--- src/rtl/rs_alloc_issue_ctrl_pkg.sv ---
// Shared sizing for the reservation-station allocate/issue controller.
// Holds the default entry count and the index-width helper used by every file.
package rs_alloc_issue_ctrl_pkg;

  localparam int RS_SIZE = 8;

  // Index width that stays at least 1 bit even for degenerate sizes.
  function automatic int idx_w(input int n);
    return (n < 2) ? 1 : $clog2(n);
  endfunction

  localparam int RS_IDX_W = idx_w(RS_SIZE);

endpackage

--- src/rtl/rs_alloc_issue_ctrl_rr_priority_sel.sv ---
// Rotating priority encoder: first set bit of req at or above ptr, wrapping.
// Purely combinational, 0-cycle; no flow control of its own.
module rr_priority_sel
  import rs_alloc_issue_ctrl_pkg::*;
#(
  parameter int N = RS_SIZE,
  parameter int W = idx_w(N)
) (
  input  logic [N-1:0] req,
  input  logic [W-1:0] ptr,
  output logic         vld,
  output logic [W-1:0] idx
);

  logic [W-1:0] pos;

  // N is a power of two, so W-bit addition wraps modulo N for free.
  always_comb begin
    vld = 1'b0;
    idx = '0;
    pos = '0;
    for (int i = 0; i < N; i++) begin
      pos = ptr + W'(i);
      if (!vld && req[pos]) begin
        vld = 1'b1;
        idx = pos;
      end
    end
  end

endmodule

--- src/rtl/rs_alloc_issue_ctrl.sv ---
// RS allocate/issue controller: 0-cycle lowest-free allocation and round-robin issue gated by fu_ready.
// Dispatch stalls via rs_full; squash clears all entries. Optional perf counters under RS_PERF_CNT_EN.
module rs_alloc_issue_ctrl
  import rs_alloc_issue_ctrl_pkg::*;
#(
  parameter int N_ENTRIES = RS_SIZE,
  parameter int IDX_W     = idx_w(N_ENTRIES)
) (
  input  logic                 clock,
  input  logic                 reset,
  input  logic                 dispatch_valid,
  input  logic [N_ENTRIES-1:0] entry_busy,
  input  logic [N_ENTRIES-1:0] entry_ready,
  input  logic                 fu_ready,
  input  logic                 squash,
  output logic [N_ENTRIES-1:0] entry_wr_en,
  output logic [N_ENTRIES-1:0] entry_clear,
  output logic                 issue_valid,
  output logic [IDX_W-1:0]     issue_idx,
  output logic                 rs_full,
  output logic [IDX_W:0]       free_count
`ifdef RS_PERF_CNT_EN
  ,
  output logic [31:0]          dispatch_stall_cnt,
  output logic [31:0]          issue_cnt
`endif
);

  localparam logic [N_ENTRIES-1:0] ONE_N   = N_ENTRIES'(1);
  localparam logic [IDX_W:0]       ONE_CNT = (IDX_W + 1)'(1);

  logic [IDX_W-1:0]     rr_ptr;
  logic [N_ENTRIES-1:0] cand;
  logic [N_ENTRIES-1:0] clr_issue;
  logic [N_ENTRIES-1:0] free;
  logic                 sel_vld;
  logic [IDX_W-1:0]     sel_idx;
  logic                 issue_go;
  logic [IDX_W:0]       idle_cnt;

  // Busy masking makes stray ready flags on empty entries harmless.
  assign cand = entry_busy & entry_ready;

  rr_priority_sel #(
    .N (N_ENTRIES),
    .W (IDX_W)
  ) u_rr_sel (
    .req (cand),
    .ptr (rr_ptr),
    .vld (sel_vld),
    .idx (sel_idx)
  );

  assign issue_go    = sel_vld & fu_ready & ~squash & ~reset;
  assign issue_valid = issue_go;
  assign issue_idx   = issue_go ? sel_idx : '0;

  always_comb begin
    clr_issue = '0;
    if (issue_go) clr_issue[sel_idx] = 1'b1;
  end

  assign entry_clear = (reset | squash) ? '1 : clr_issue;

  // The entry leaving this cycle still reads busy, but is excluded anyway so
  // dispatch and issue can never collide on one slot.
  assign free        = ~entry_busy & ~clr_issue;
  assign rs_full     = (free == '0);
  assign entry_wr_en = (dispatch_valid & ~squash & ~reset) ? (free & (~free + ONE_N)) : '0;

  always_comb begin
    idle_cnt = '0;
    for (int i = 0; i < N_ENTRIES; i++) begin
      if (!entry_busy[i]) idle_cnt = idle_cnt + ONE_CNT;
    end
  end

  assign free_count = idle_cnt;

  always_ff @(posedge clock or posedge reset) begin
    if (reset) begin
      rr_ptr <= '0;
    end else if (squash) begin
      rr_ptr <= '0;
    end else if (issue_go) begin
      rr_ptr <= sel_idx + IDX_W'(1);
    end
  end

`ifdef RS_PERF_CNT_EN
  always_ff @(posedge clock or posedge reset) begin
    if (reset) begin
      dispatch_stall_cnt <= '0;
      issue_cnt          <= '0;
    end else begin
      if (dispatch_valid && rs_full && !squash && (dispatch_stall_cnt != 32'hFFFF_FFFF))
        dispatch_stall_cnt <= dispatch_stall_cnt + 32'd1;
      if (issue_go && (issue_cnt != 32'hFFFF_FFFF))
        issue_cnt <= issue_cnt + 32'd1;
    end
  end
`endif

endmodule

--- config.mk ---
export PLATFORM = ihp-sg13g2
export DESIGN_NAME = rs_alloc_issue_ctrl
export DESIGN_NICKNAME = d
export VERILOG_FILES = /design/src/rtl/rs_alloc_issue_ctrl_pkg.sv /design/src/rtl/rs_alloc_issue_ctrl_rr_priority_sel.sv /design/src/rtl/rs_alloc_issue_ctrl.sv
export SDC_FILE = /design/constraint.sdc
export NUM_CORES = 1
export LEC_CHECK = 0
export BUFFER_PORTS_ARGS = -buffer_cell sg13g2_buf_2
export CORE_AREA = 20 20 112 115
export CTS_BUF_LIST = sg13g2_buf_8 sg13g2_buf_16
export DETAILED_ROUTE_END_ITERATION = 10
export DIE_AREA = 0 0 132 135
export HOLD_SLACK_MARGIN = 0.12
export PLACE_DENSITY_LB_ADDON = 0.25
export SLEW_MARGIN = 30
export SYNTH_ARGS = -nofsm -noshare
export SYNTH_HDL_FRONTEND = slang
export SYNTH_SLANG_ARGS = --single-unit
export TNS_END_PERCENT = 20
--- constraint.sdc ---
create_clock -name clock -period 2.6 [get_ports clock]
set_input_delay 0.52 -clock clock [delete_from_list [all_inputs] [get_ports clock]]
set_output_delay 0.52 -clock clock [all_outputs]
set_load 0.01 [all_outputs]
Word-level counts from Yosys, hierarchy flattened --
Index checks and enable logic that the tools add are counted.
Cells by class: reduce and logical (&&, ||, !) cells 17, magnitude comparators 10, bitwise logic cells 14, add/sub/neg operators 16, equal/unequal tests 0, multiplexer cells 48, multipliers 0, div/mod/pow operators 0, shift operators 0
Operators with widths (count):
- 3-bit by 4-bit < comparator with 1-bit output, second input constant | 9
- 3-bit two-way mux | 11
- 4-bit by 1-bit adder with 4-bit output, second input constant | 7
- 4-bit two-way mux | 7
- 8-bit AND | 3
- 1-bit binary-select mux with 3-bit select | 8
- 8-bit two-way mux | 3
- 8-bit NOT | 3
- 1-bit two-way mux | 18
- 3-bit adder, second input constant | 4
- 8-bit by 1-bit adder with 8-bit output, second input constant | 1
- 1-bit logical AND | 8
- 8-bit zero test | 1
- 1-bit zero test | 7
- 3-bit by 1-bit adder with 3-bit output, second input constant | 2
- 3-bit by 2-bit adder with 3-bit output, second input constant | 2
- 1-bit AND | 5
- 1-bit demux with 3-bit select | 1
- 3-bit by 1-bit greater-or-equal comparator with 1-bit output, second input constant | 1
- 1-bit NOT | 2
- 2-bit nonzero test | 1
- 1-bit bitwise OR | 1
Word-level totals: input port bits 21, word-level logic and storage cells 106, register bits after elaboration 3, bits in latches 0, memories 0, ROM bits 0, memory bits (writable) 0, output and inout bits 25

Depth between registers and ports, before layout --
Gate-level depths: netlist (run 1).
word-level depth 36, mapped depth 12, depth with buffers taken out 9

By module --
Synthesis (run 1) repeated with hierarchy kept, for this count alone.
Unflattened totals: cell total of the unflattened synthesis 284, area, all modules 3276.5 µm²
Modules (own cells, without submodules):
- rs_alloc_issue_ctrl | cells an instance 178, sequential area each 147.0 µm², instances 1, area an instance 1846.8 µm²
- rr_priority_sel | cells an instance 106, sequential area each 0.0 µm², instances 1, area an instance 1429.6 µm²

Worst setup path before layout (run 1) --
Ideal clock, no wire load.
path type input port to output port, from input entry_busy[0], to output entry_clear[3], arrival time 1.871 ns, buffers on the path 1, required time 2.080 ns, setup slack 0.209 ns, cell stages on the path 10, cell sequence buf_8 > and2_2 > mux4_1 > or2_1 > or4_1 > a21oi_1 > nor3_1 > a22oi_1 > nand2b_1 > o21ai_1
Between the ends: longest elaborated chain between the ends 31, elaborated cells between the ends (all ways) 57, those cells by class order compare: 2; mux: 36; bitwise: 4; reduce/logical: 15
RTL lines:
- from (decl) | RTL line rs_alloc_issue_ctrl.sv:12 | input logic [N_ENTRIES-1:0] entry_busy,
- 8-bit AND * | RTL line rs_alloc_issue_ctrl.sv:42 | assign cand = entry_busy & entry_ready;
- 1-bit binary-select mux with 3-bit select | RTL line rs_alloc_issue_ctrl_rr_priority_sel.sv:24 | if (!vld && req[pos]) begin
- 1-bit two-way mux (implied by the code) | RTL line rs_alloc_issue_ctrl_rr_priority_sel.sv:24
- 1-bit two-way mux | RTL line rs_alloc_issue_ctrl_rr_priority_sel.sv:24
- 1-bit zero test | RTL line rs_alloc_issue_ctrl_rr_priority_sel.sv:24
- 1-bit logical AND | RTL line rs_alloc_issue_ctrl_rr_priority_sel.sv:24
- 1-bit two-way mux | RTL line rs_alloc_issue_ctrl_rr_priority_sel.sv:24
- 1-bit zero test | RTL line rs_alloc_issue_ctrl_rr_priority_sel.sv:24
- [15 not listed]
- 1-bit logical AND | RTL line rs_alloc_issue_ctrl_rr_priority_sel.sv:24
- 3-bit two-way mux | RTL line rs_alloc_issue_ctrl_rr_priority_sel.sv:24
- 3-bit by 4-bit < comparator with 1-bit output (implied by the code) or 3-bit by 1-bit greater-or-equal comparator with 1-bit output (tied branches) | RTL line rs_alloc_issue_ctrl.sv:60 | if (issue_go) clr_issue[sel_idx] = 1'b1;
- 1-bit logical AND (implied by the code) | RTL line rs_alloc_issue_ctrl.sv:60
- 1-bit two-way mux (implied by the code) | RTL line rs_alloc_issue_ctrl.sv:60
- 1-bit demux with 3-bit select | RTL line rs_alloc_issue_ctrl.sv:60
- 8-bit two-way mux * | RTL line rs_alloc_issue_ctrl.sv:60
- 8-bit two-way mux * | RTL line rs_alloc_issue_ctrl.sv:63 | assign entry_clear = (reset | squash) ? '1 : clr_issue;
- to (decl) | RTL line rs_alloc_issue_ctrl.sv:17 | output logic [N_ENTRIES-1:0] entry_clear,
Every way passes the cells marked *; elsewhere a longest branch is shown, timed or not. The select of a mux whose other input is x is not followed.

Final worst setup path (run 1) --
from input entry_busy[3], to output entry_clear[5]
Same word-level chain as after synthesis.

==> results of run 1 <==
## layer usage
metal	global-route usage, %	up-vias	wire length (um)
Metal4	0	0	310
Metal5	0	-	0
Metal3	8.837	59	3353
Metal1	-	1131	-
Metal2	16.87	1026	4681
## cell usage after synthesis (4+ instances only)
library cell and n:
nand2_1 24, nor2_1 22, o21ai_1 18, and2_1 16, nor3_1 14, nand3_1 13, nor4_1 13, mux4_1 11
xnor2_1 11, a22oi_1 10, inv_1 9, or2_1 8, a21oi_1 7, a221oi_1 7, buf_8 7, nand4_1 6
nand3b_1 5, a21o_1 4, buf_1 4, buf_2 4, nand2b_1 4
## layout make-up
| class | count | area [um2] |
|---|---|---|
| clock inverters | 1 | 5.443 |
| repair buffers | 123 | 1219 |
| clock buffers | 3 | 70.76 |
| flip-flops and latches | 3 | 150.6 |
| multi-input cells | 210 | 2495 |
| fillers | 544 | 4306 |
| inverters | 12 | 70.76 |
## what timing repair did
action                     CTS  global route
setup endpoints to repair    7            10
resized for setup            3            36
pin swaps                    7            25
setup buffers                5            19
## path summary, 6_finish.rpt
path	endpoint	slack [ns]	depth (start not counted)	start
max	entry_clear[5]	-0.01	12	entry_busy[3]
min	rr_ptr[1]	0.37	2	rr_ptr[1]
max reg2reg	rr_ptr[1]	0.61	12	rr_ptr[0]
min reg2reg	rr_ptr[1]	0.37	2	rr_ptr[1]
max in group asynchronous	rr_ptr[1]	1.92	2	reset
min in group asynchronous	rr_ptr[0]	0.66	2	reset
## power groups by stage
stage / Sequential [mW] / Combinational (mW) / Clock, mW
after global routing: 0.112 / 1.02 / 0.110
after detailed placement: 0.108 / 0.824 / 0
after global placement: 0.109 / 0.829 / 0
final: 0.109 / 0.947 / 0.105
after CTS: 0.108 / 0.848 / 0.107
after floorplan: 0.0889 / 0.646 / 0
## cell families (layout without fill, tap and decap cells)
kind of cell / Yosys count / count (layout) / share of synthesized area [%]
xor+xnor: 13 / 13 / 6.583
flops: 3 / 3 / 5.127
buf+inv: 28 / 139 / 11.01
simple gates: 138 / 138 / 44.37
compound gates: 46 / 46 / 17.01
mux: 13 / 13 / 15.89
## critical path, cell delays in order
cell and delay, ns:
buf_8 0.06, and2_2 0.11, mux4_1 0.28, mux2_1 0.18, nor4_1 0.17, o21ai_1 0.12
buf_1 0.10, and3_1 0.08, a21o_2 0.16, or2_1 0.12, o21ai_1 0.09, buf_2 0.11
==> flow_metrics.tcl, run 1 <==
set metrics [dict create \
    synth_top_area_share_pct 14.62 \
    clk_pin_slew_ns 0.02 \
    clock_skew_ns 0.0002555 \
    rsz0062_at_grt "true" \
    setup_viol 3 \
    switching_share_pct 45.55 \
    clock_latency_ns 0.12 \
    avgSynthCellArea_um2 11.90 \
    finalMaxSlewViolations 0 \
    synth_cell_types 34 \
    final_cell_mix "buf_1, buf_2, nor2_1" \
    criticalPathCategory "in -> out" \
    rows 24 \
    yosysWarnings 1 \
    ios 46 \
    wire_per_inst_um 23.71 \
    fp.dieArea_mm2 0.01782 \
    hpwl_um 6652 \
    syn_area_mm2 0.002867 \
    drt_pre_antenna_iters 4 \
    grt_pass1_wl_um 12780 \
    pre_cts_ws_ns -0.04727 \
    path_max_fanout 5 \
    holdWs_ns 0.3725 \
    h-tree-depth 1 \
    clock-sinks 3 \
    vias 2216 \
    layout.nets 374 \
    p_int_mw 0.6322 \
    coreArea_mm2 0.008317 \
    grt_max_degree 9 \
    start_util_pct 34.47 \
    period_minus_slack_ns 2.612 \
    taps 0 \
    yosys.area.top_type "mux4_1" \
    seq_area_frac_synth_pct 5.127 \
    total_power_mw 1.161 \
    drc 0 \
    final_cell_area_mm2 0.004012 \
    vias_per_cell 6.295 \
    required_ns 2.08 \
    synth_seq_cells 3 \
    synth_nets 262 \
    area_growth_pct 39.94 \
    antenna_found_initial 0 \
    clockBufferDepth 2 \
    power.density_mw_per_mm2 289.5 \
    hold_viol 0 \
    drt_iter0_drc 183 \
    violations "negative setup slack" \
    io_buffers 45 \
    slew_headroom_pct 89.20 \
    layout-drive-gt1-share_pct 25.28 \
    power.leakage_nw 288.0 \
    cts-root-buf "buf_8" \
    overflow 0 \
    p_switching_mw 0.5290 \
    fmax_mhz 382.9 \
    fin_crit_sh_pct 100.5 \
    numCtsBuffers 3 \
    reg_top3 "rr_ptr: 3 flops" \
    post-route-util_pct 48.23 \
    tns_ns -0.03117 \
    synth_cells 241 \
    start_kind "input pin" \
    cts_tree "built" \
    pwr-share-seq_pct 9.4 \
    hp-class "reg -> reg" \
    end_kind "output port" \
    grt.total_usage_pct 6.136 \
    synthTopCellsByArea "mux4_1, nand2_1, buf_8" \
    postPlaceCellArea_mm2 0.003440 \
    die_h_um 135 \
    grt_pass1_vias 2145 \
    synth_flop_cell "dfrbpq_1" \
    max_cap_viol_count 0 \
    wl_um 8346 \
    drtAntennaViolNets 0 \
    status "finished, violations left" \
    largest_reg_flops 3 \
    peakVddDrop_uv 3835 \
    drv_fanout 0 \
    finalNonFillerCells 352 \
    antenna_cells 0 \
    layout_setup_ws_ns -0.01183 \
    worstMarginPinSlew_ns 0.2709 \
    placed_cells 324 \
    gp_congestion 0.5245 \
    postCtsHoldBufs 0 \
    die_x_um 132 \
    p_clk_share_pct 9.1 \
    pwr-share-comb_pct 81.5 \
    cp.arrival_ns 2.09 \
    regMostFlops "rr_ptr" \
    final_common_cell "buf_1" \
]
Note: power is estimated with default switching activity, not from simulation.
==> run 2, diff against run 1 <==
ABC_AREA = 1   (was not set)
CORE_AREA = 20 20 98 101   (was 20 20 112 115)
DIE_AREA = 0 0 118 121   (was 0 0 132 135)
==> flow_metrics.tcl, run 2 <==
set metrics [dict create \
    synth_nets 243 \
    gp_congestion 0.5263 \
    regMostFlops "rr_ptr" \
    vias_per_cell 5.472 \
    yosys.area.top_type "nand3_1" \
    syn_area_mm2 0.002041 \
    synth_cells 222 \
    area_growth_pct 40.00 \
    fin_crit_sh_pct 95.50 \
    rsz0062_at_grt "true" \
    seq_area_frac_synth_pct 7.200 \
    synth_seq_cells 3 \
    hold_viol 0 \
    worstMarginPinSlew_ns 0.2293 \
    antenna_cells 0 \
    vias 1636 \
    postCtsHoldBufs 0 \
    max_cap_viol_count 0 \
    drt_pre_antenna_iters 4 \
    status "completed" \
    drv_fanout 0 \
    clock-sinks 3 \
    coreArea_mm2 0.005879 \
    cp_slowest_stage_delay_ns 0.15 \
    wl_um 5638 \
    post-route-util_pct 48.61 \
    grt_pass1_vias 1552 \
    antenna_found_initial 0 \
    synth_top_area_share_pct 20.44 \
    reg_top3 "rr_ptr: 3 flops" \
    power.density_mw_per_mm2 394.2 \
    start_kind "input pin" \
    metal3WireLength_um 2425 \
    hpwl_um 4506 \
    synth_cell_types 24 \
    ios 46 \
    final_common_cell "nand2_1" \
    cp.arrival_ns 1.96 \
    numCtsBuffers 3 \
    drt_iter0_drc 89 \
    power.leakage_nw 197.2 \
    drtAntennaViolNets 0 \
    hp-class "reg -> reg" \
    metal4WireLength_um 128 \
    avgSynthCellArea_um2 9.195 \
    die_x_um 118 \
    taps 0 \
    largest_reg_flops 3 \
    path_max_fanout 6 \
    wire_per_inst_um 18.86 \
    final_cell_mix "nand2_1, nand3_1, buf_2" \
    cp_common_cell "nand3_1" \
    criticalPathCategory "in -> out" \
    post-synth-top-count-cell "nand2_1" \
    slowest_stage "nor3_2" \
    h-tree-depth 1 \
    fmax_mhz 402.7 \
    clockBufferDepth 2 \
    clock_latency_ns 0.12 \
    finalMaxSlewViolations 0 \
    layout-drive-gt1-share_pct 25.75 \
    required_ns 2.08 \
    grt.total_usage_pct 5.033 \
    setup_viol 0 \
    period_minus_slack_ns 2.483 \
    metal2Wirelength_um 3084 \
    peakVddDrop_uv 4558 \
    cts-root-buf "buf_8" \
    synth_flop_cell "dfrbpq_1" \
    layout.nets 321 \
    grt_pass1_wl_um 8510 \
    grt_max_degree 9 \
    path_cells "buf_2, nand3_1, nand3_1, nand3_1, nand2_2, nor2_2, nand3_1, nor3_2, nand3_1, nand2_1, nor2b_1, nor2_2, nor2_1, a21o_1, buf_2" \
    synthTopCellsByArea "nand3_1, nand2_1, nor2_1" \
    io_buffers 45 \
    yosysWarnings 1 \
    die_h_um 121 \
    clock_skew_ns 0.001057 \
    clk_pin_slew_ns 0.02 \
    start_util_pct 34.72 \
    fp.dieArea_mm2 0.01428 \
    slew_headroom_pct 90.85 \
    overflow 0 \
    tns_ns 0 \
    rrSetupSlack_ns 0.64 \
    synthTopCellsByCount "nand2_1, nand3_1, nor2_1" \
    cts_tree "built" \
    end_kind "output port" \
    drc 0 \
    rows 20 \
]
run 2: cell count changes after synthesis, moves of 10 or more:
cell	delta
nand2_1	+33
nand3_1	+33
and2_1	-16
inv_1	+14
o21ai_1	-13
mux4_1	-11
nor4_1	-10
run 2: layout make-up:
class | count | area [um2]
Fill cell | 408 | 3021
Multi-Input combinational cell | 192 | 1755
Timing Repair Buffer | 76 | 745.7
Sequential cell | 3 | 147.0
Inverter | 24 | 134.3
Clock buffer | 3 | 70.76
Clock inverter | 1 | 5.443
run 2: final timing paths:
check | startpoint | endpoint | cells after the start
setup / recovery | entry_busy[2] | entry_clear[6] | 15
hold / removal | rr_ptr[1] | rr_ptr[1] | 2
setup reg to reg | rr_ptr[1] | rr_ptr[2] | 17
hold reg to reg | rr_ptr[1] | rr_ptr[1] | 2
max in group asynchronous | reset | rr_ptr[2] | 2
min in group asynchronous | reset | rr_ptr[0] | 2
run 2: critical path, delay by kind of cell:
| family | cells | cell delay (ns) |
|---|---|---|
| AOI/OAI and AO/OA | 1 | 0.11 |
| and+or+nand+nor | 12 | 1.16 |
| buffers and inverters | 2 | 0.16 |
run 2: per-layer routing:
layer,track usage [%],share of wire (%)
Metal2,13.12,55
Metal3,7.781,43
Metal4,0,2.3
Metal5,0,0
run 2: power by group:
part	switching, mW	internal (mW)	total [mW]
combinational	0.568	0.358	0.926
sequential	0.0116	0.0822	0.0937
clock	0.0214	0.0855	0.107
total	0.601	0.526	1.13
run 2: per-stage QoR:
stage / power [mW] / setup slack, ns / cells / hold WS [ns] / area, um2
2_1_floorplan: 0.6954 / 0.4338 / 222 / 0.3461 / 2041
3_3_place_gp: 0.8608 / 0.08508 / 269 / 0.3313 / 2429
3_5_place_dp: 0.8571 / 0.08403 / 269 / 0.3425 / 2429
4_1_cts: 0.9690 / 0.05436 / 273 / 0.3483 / 2506
5_1_grt: 1.233 / -0.06953 / 299 / 0.3658 / 2858
6_report: 1.127 / 0.1171 / 299 / 0.3414 / 2858
run 2: what timing repair did:
| item | in CTS | in global routing |
|---|---|---|
| endpoints found under the setup margin | 0 | 9 |
| resized for setup | 0 | 23 |
| setup buffers | 0 | 26 |
run 2: kinds of logic after synthesis:
kind of cell,count (synthesis),share of synthesized area [%]
AND/OR/NAND/NOR,163,67.11
buffers and inverters,27,9.245
AO/OA/AOI/OAI,18,8.621
XOR/XNOR,11,7.822
flip-flops,3,7.200
==> run 3, diff against run 2 <==
CORE_AREA = 20 20 101 104   (was 20 20 98 101)
DIE_AREA = 0 0 121 124   (was 0 0 118 121)
SYNTH_HIERARCHICAL = 1   (was not set)
==> flow_metrics.tcl, run 3 <==
set metrics [dict create \
    status "finished, violations left" \
    violations "negative setup slack" \
    overflow 0 \
    drtAntennaViolNets 0 \
    power.leakage_nw 168.7 \
    synth_flop_cell "dfrbpq_1" \
    drt_iter0_drc 132 \
    clk_pin_slew_ns 0.02 \
    cp_slowest_stage_delay_ns 0.16 \
    hpwl_um 5687 \
    yosysWarnings 4 \
    total_power_mw 1.393 \
    pwr-share-seq_pct 7.3 \
    synthTopCellsByArea "nand2_1, nand3_1, inv_1" \
    synth_cell_types 25 \
    path_cells "buf_2, nand2_2, inv_2, inv_2, nand2_2, nand2_2, inv_2, o21ai_1, nor2_2, nor2_2, nand3_1, nor2_1, nand3_1, nand3_1, nor2b_2, nand3_1, nand2_2, nand2_2, nor2b_2, buf_1, nand4_1, nor4_1, buf_2" \
    layout-drive-gt1-share_pct 35.54 \
    area_growth_pct 67.23 \
    largest_reg_flops 3 \
    finalMaxSlewViolations 0 \
    clock_latency_ns 0.11 \
    reg_top3 "rr_ptr: 3 flops" \
    yosys.area.top_type "nand2_1" \
    criticalPathCategory "in -> out" \
    fin_crit_sh_pct 118.1 \
    power.density_mw_per_mm2 338.7 \
    final_common_cell "buf_1" \
    grt_max_degree 9 \
    synthMuxAreaShare_pct 0 \
    metal3WireLength_um 2751 \
    start_kind "input pin" \
    slowest_stage "o21ai_1" \
    coreArea_mm2 0.006401 \
    metal4WireLength_um 314 \
    post-synth-top-count-cell "nand2_1" \
    holdWs_ns 0.4070 \
    synthTopCellsByCount "nand2_1, inv_1, nand3_1" \
    antenna_cells 0 \
    clock-sinks 3 \
    wl_um 7575 \
    start_util_pct 38.41 \
    p_switching_mw 0.6982 \
    fmax_mhz 325.7 \
    peakVddDrop_uv 8967 \
    cts_tree "built" \
    vias_per_cell 5.080 \
    pre_cts_ws_ns -0.3920 \
    layout_setup_ws_ns -0.4705 \
    metal2Wirelength_um 4509 \
    avgSynthCellArea_um2 8.596 \
    path_buf_inv 6 \
    path_delay_family "simple AND/OR/NAND/NOR gates" \
    synth-xor-area-share_pct 4.723 \
    synth_top_area_share_pct 28.04 \
    synth-simple-area-share_pct 70.26 \
    cp.arrival_ns 2.55 \
    taps 0 \
    end_kind "output port" \
    cp_common_cell "nand2_2" \
    p_clk_share_pct 7.5 \
    synth_cells 286 \
    ios 46 \
    rsz0062_at_grt "true" \
    syn_area_mm2 0.002459 \
    h-tree-depth 1 \
    postCtsHoldBufs 0 \
    gp_congestion 0.5541 \
    antenna_found_initial 0 \
    synth_seq_cells 3 \
    grt.total_usage_pct 6.568 \
    wire_per_inst_um 17.26 \
    synth_compound_area_share_pct 4.723 \
    fp.dieArea_mm2 0.01500 \
    hold_viol 0 \
    path_max_fanout 5 \
    drc 0 \
    regMostFlops "rr_ptr" \
    setup_viol 18 \
    numCtsBuffers 3 \
    io_buffers 45 \
    max_cap_viol_count 0 \
    seq_area_frac_synth_pct 5.978 \
    die_h_um 124 \
    clockBufferDepth 2 \
    layout.nets 461 \
    final_cell_mix "buf_1, nand2_1, buf_2" \
    die_x_um 121 \
    clock_skew_ns 0.0001011 \
    hp-class "reg -> reg" \
    worstMarginPinSlew_ns 0.2401 \
    synth_nets 307 \
    drv_fanout 0 \
    p_int_mw 0.6942 \
    period_minus_slack_ns 3.071 \
    rows 21 \
    drt_pre_antenna_iters 4 \
    synth_comb_area_leader "simple AND/OR/NAND/NOR gates" \
    switching_share_pct 50.14 \
    pwr-share-comb_pct 85.3 \
    grt_pass1_vias 2085 \
    vias 2230 \
    grt_pass1_wl_um 11700 \
    cts-root-buf "buf_8" \
    slew_headroom_pct 90.43 \
    required_ns 2.08 \
]
## run 3: metal layers
metal / part of all wire, % / global-route usage (%) / vias up
Metal5: 0 / 0 / -
Metal4: 4.1 / 0 / 0
Metal3: 36 / 9.122 / 74
Metal2: 60 / 18.10 / 962
Metal1: - / - / 1194
## run 3: worst paths after layout
check | startpoint | end | slack [ns] | cells after the start
worst max register to register | rr_ptr[0] | rr_ptr[1] | 0.10 | 26
min in group asynchronous | reset | rr_ptr[2] | 0.63 | 2
max in group asynchronous | reset | rr_ptr[1] | 1.95 | 2
worst min-delay path | rr_ptr[0] | rr_ptr[0] | 0.41 | 2
worst max-delay path | entry_busy[0] | entry_wr_en[5] | -0.47 | 23
worst min register to register | rr_ptr[0] | rr_ptr[0] | 0.41 | 2
## run 3: metrics by stage
step	utilization, %	instance area [um2]	std cells	setup TNS [ns]
6_report	64.23	4111	439	-4.012
5_1_grt	64.23	4111	439	-6.844
4_1_cts	60.77	3890	443	-2.966
3_5_place_dp	53.26	3409	406	-2.599
3_3_place_gp	53.26	3409	406	-1.767
2_1_floorplan	-	2491	286	-0.09644
## run 3: worst reg2reg max path: cells and delay by family (launching register included)
kind	cells	stage delay (ns)
flip-flops	1	0.29
AND/OR/NAND/NOR	10	0.81
buffers and inverters	14	1.01
AO/OA/AOI/OAI	2	0.28
## run 3: power by group through the flow
stage	clock, mW	sequential, mW	combinational (mW)
after detailed placement	0	0.101	0.929
after global placement	0	0.102	0.921
after global routing	0.109	0.103	1.31
after CTS	0.105	0.101	1.05
after floorplan	0	0.0934	0.597
final	0.104	0.101	1.19
## run 3: kinds of logic (layout without fill, tap and decap cells)
family / after synthesis / count (layout)
AO/OA/AOI/OAI: 12 / 12
flip-flops: 3 / 3
AND/OR/NAND/NOR: 209 / 209
XOR/XNOR: 8 / 8
buffers and inverters: 54 / 207
## run 3: cell type report
| class | instances | area [um2] |
|---|---|---|
| repair buffers | 151 | 1366 |
| inverters | 52 | 328.4 |
| multi-input cells | 229 | 2194 |
| clock inverters | 1 | 5.443 |
| flip-flops and latches | 3 | 147.0 |
| clock buffers | 3 | 70.76 |
| fillers | 379 | 2290 |
## run 3: repair_timing
item	4_1_cts	5_1_grt
gates resized for setup	37	49
endpoints found under the setup margin	13	27
pin swaps	26	40
setup buffers	34	5
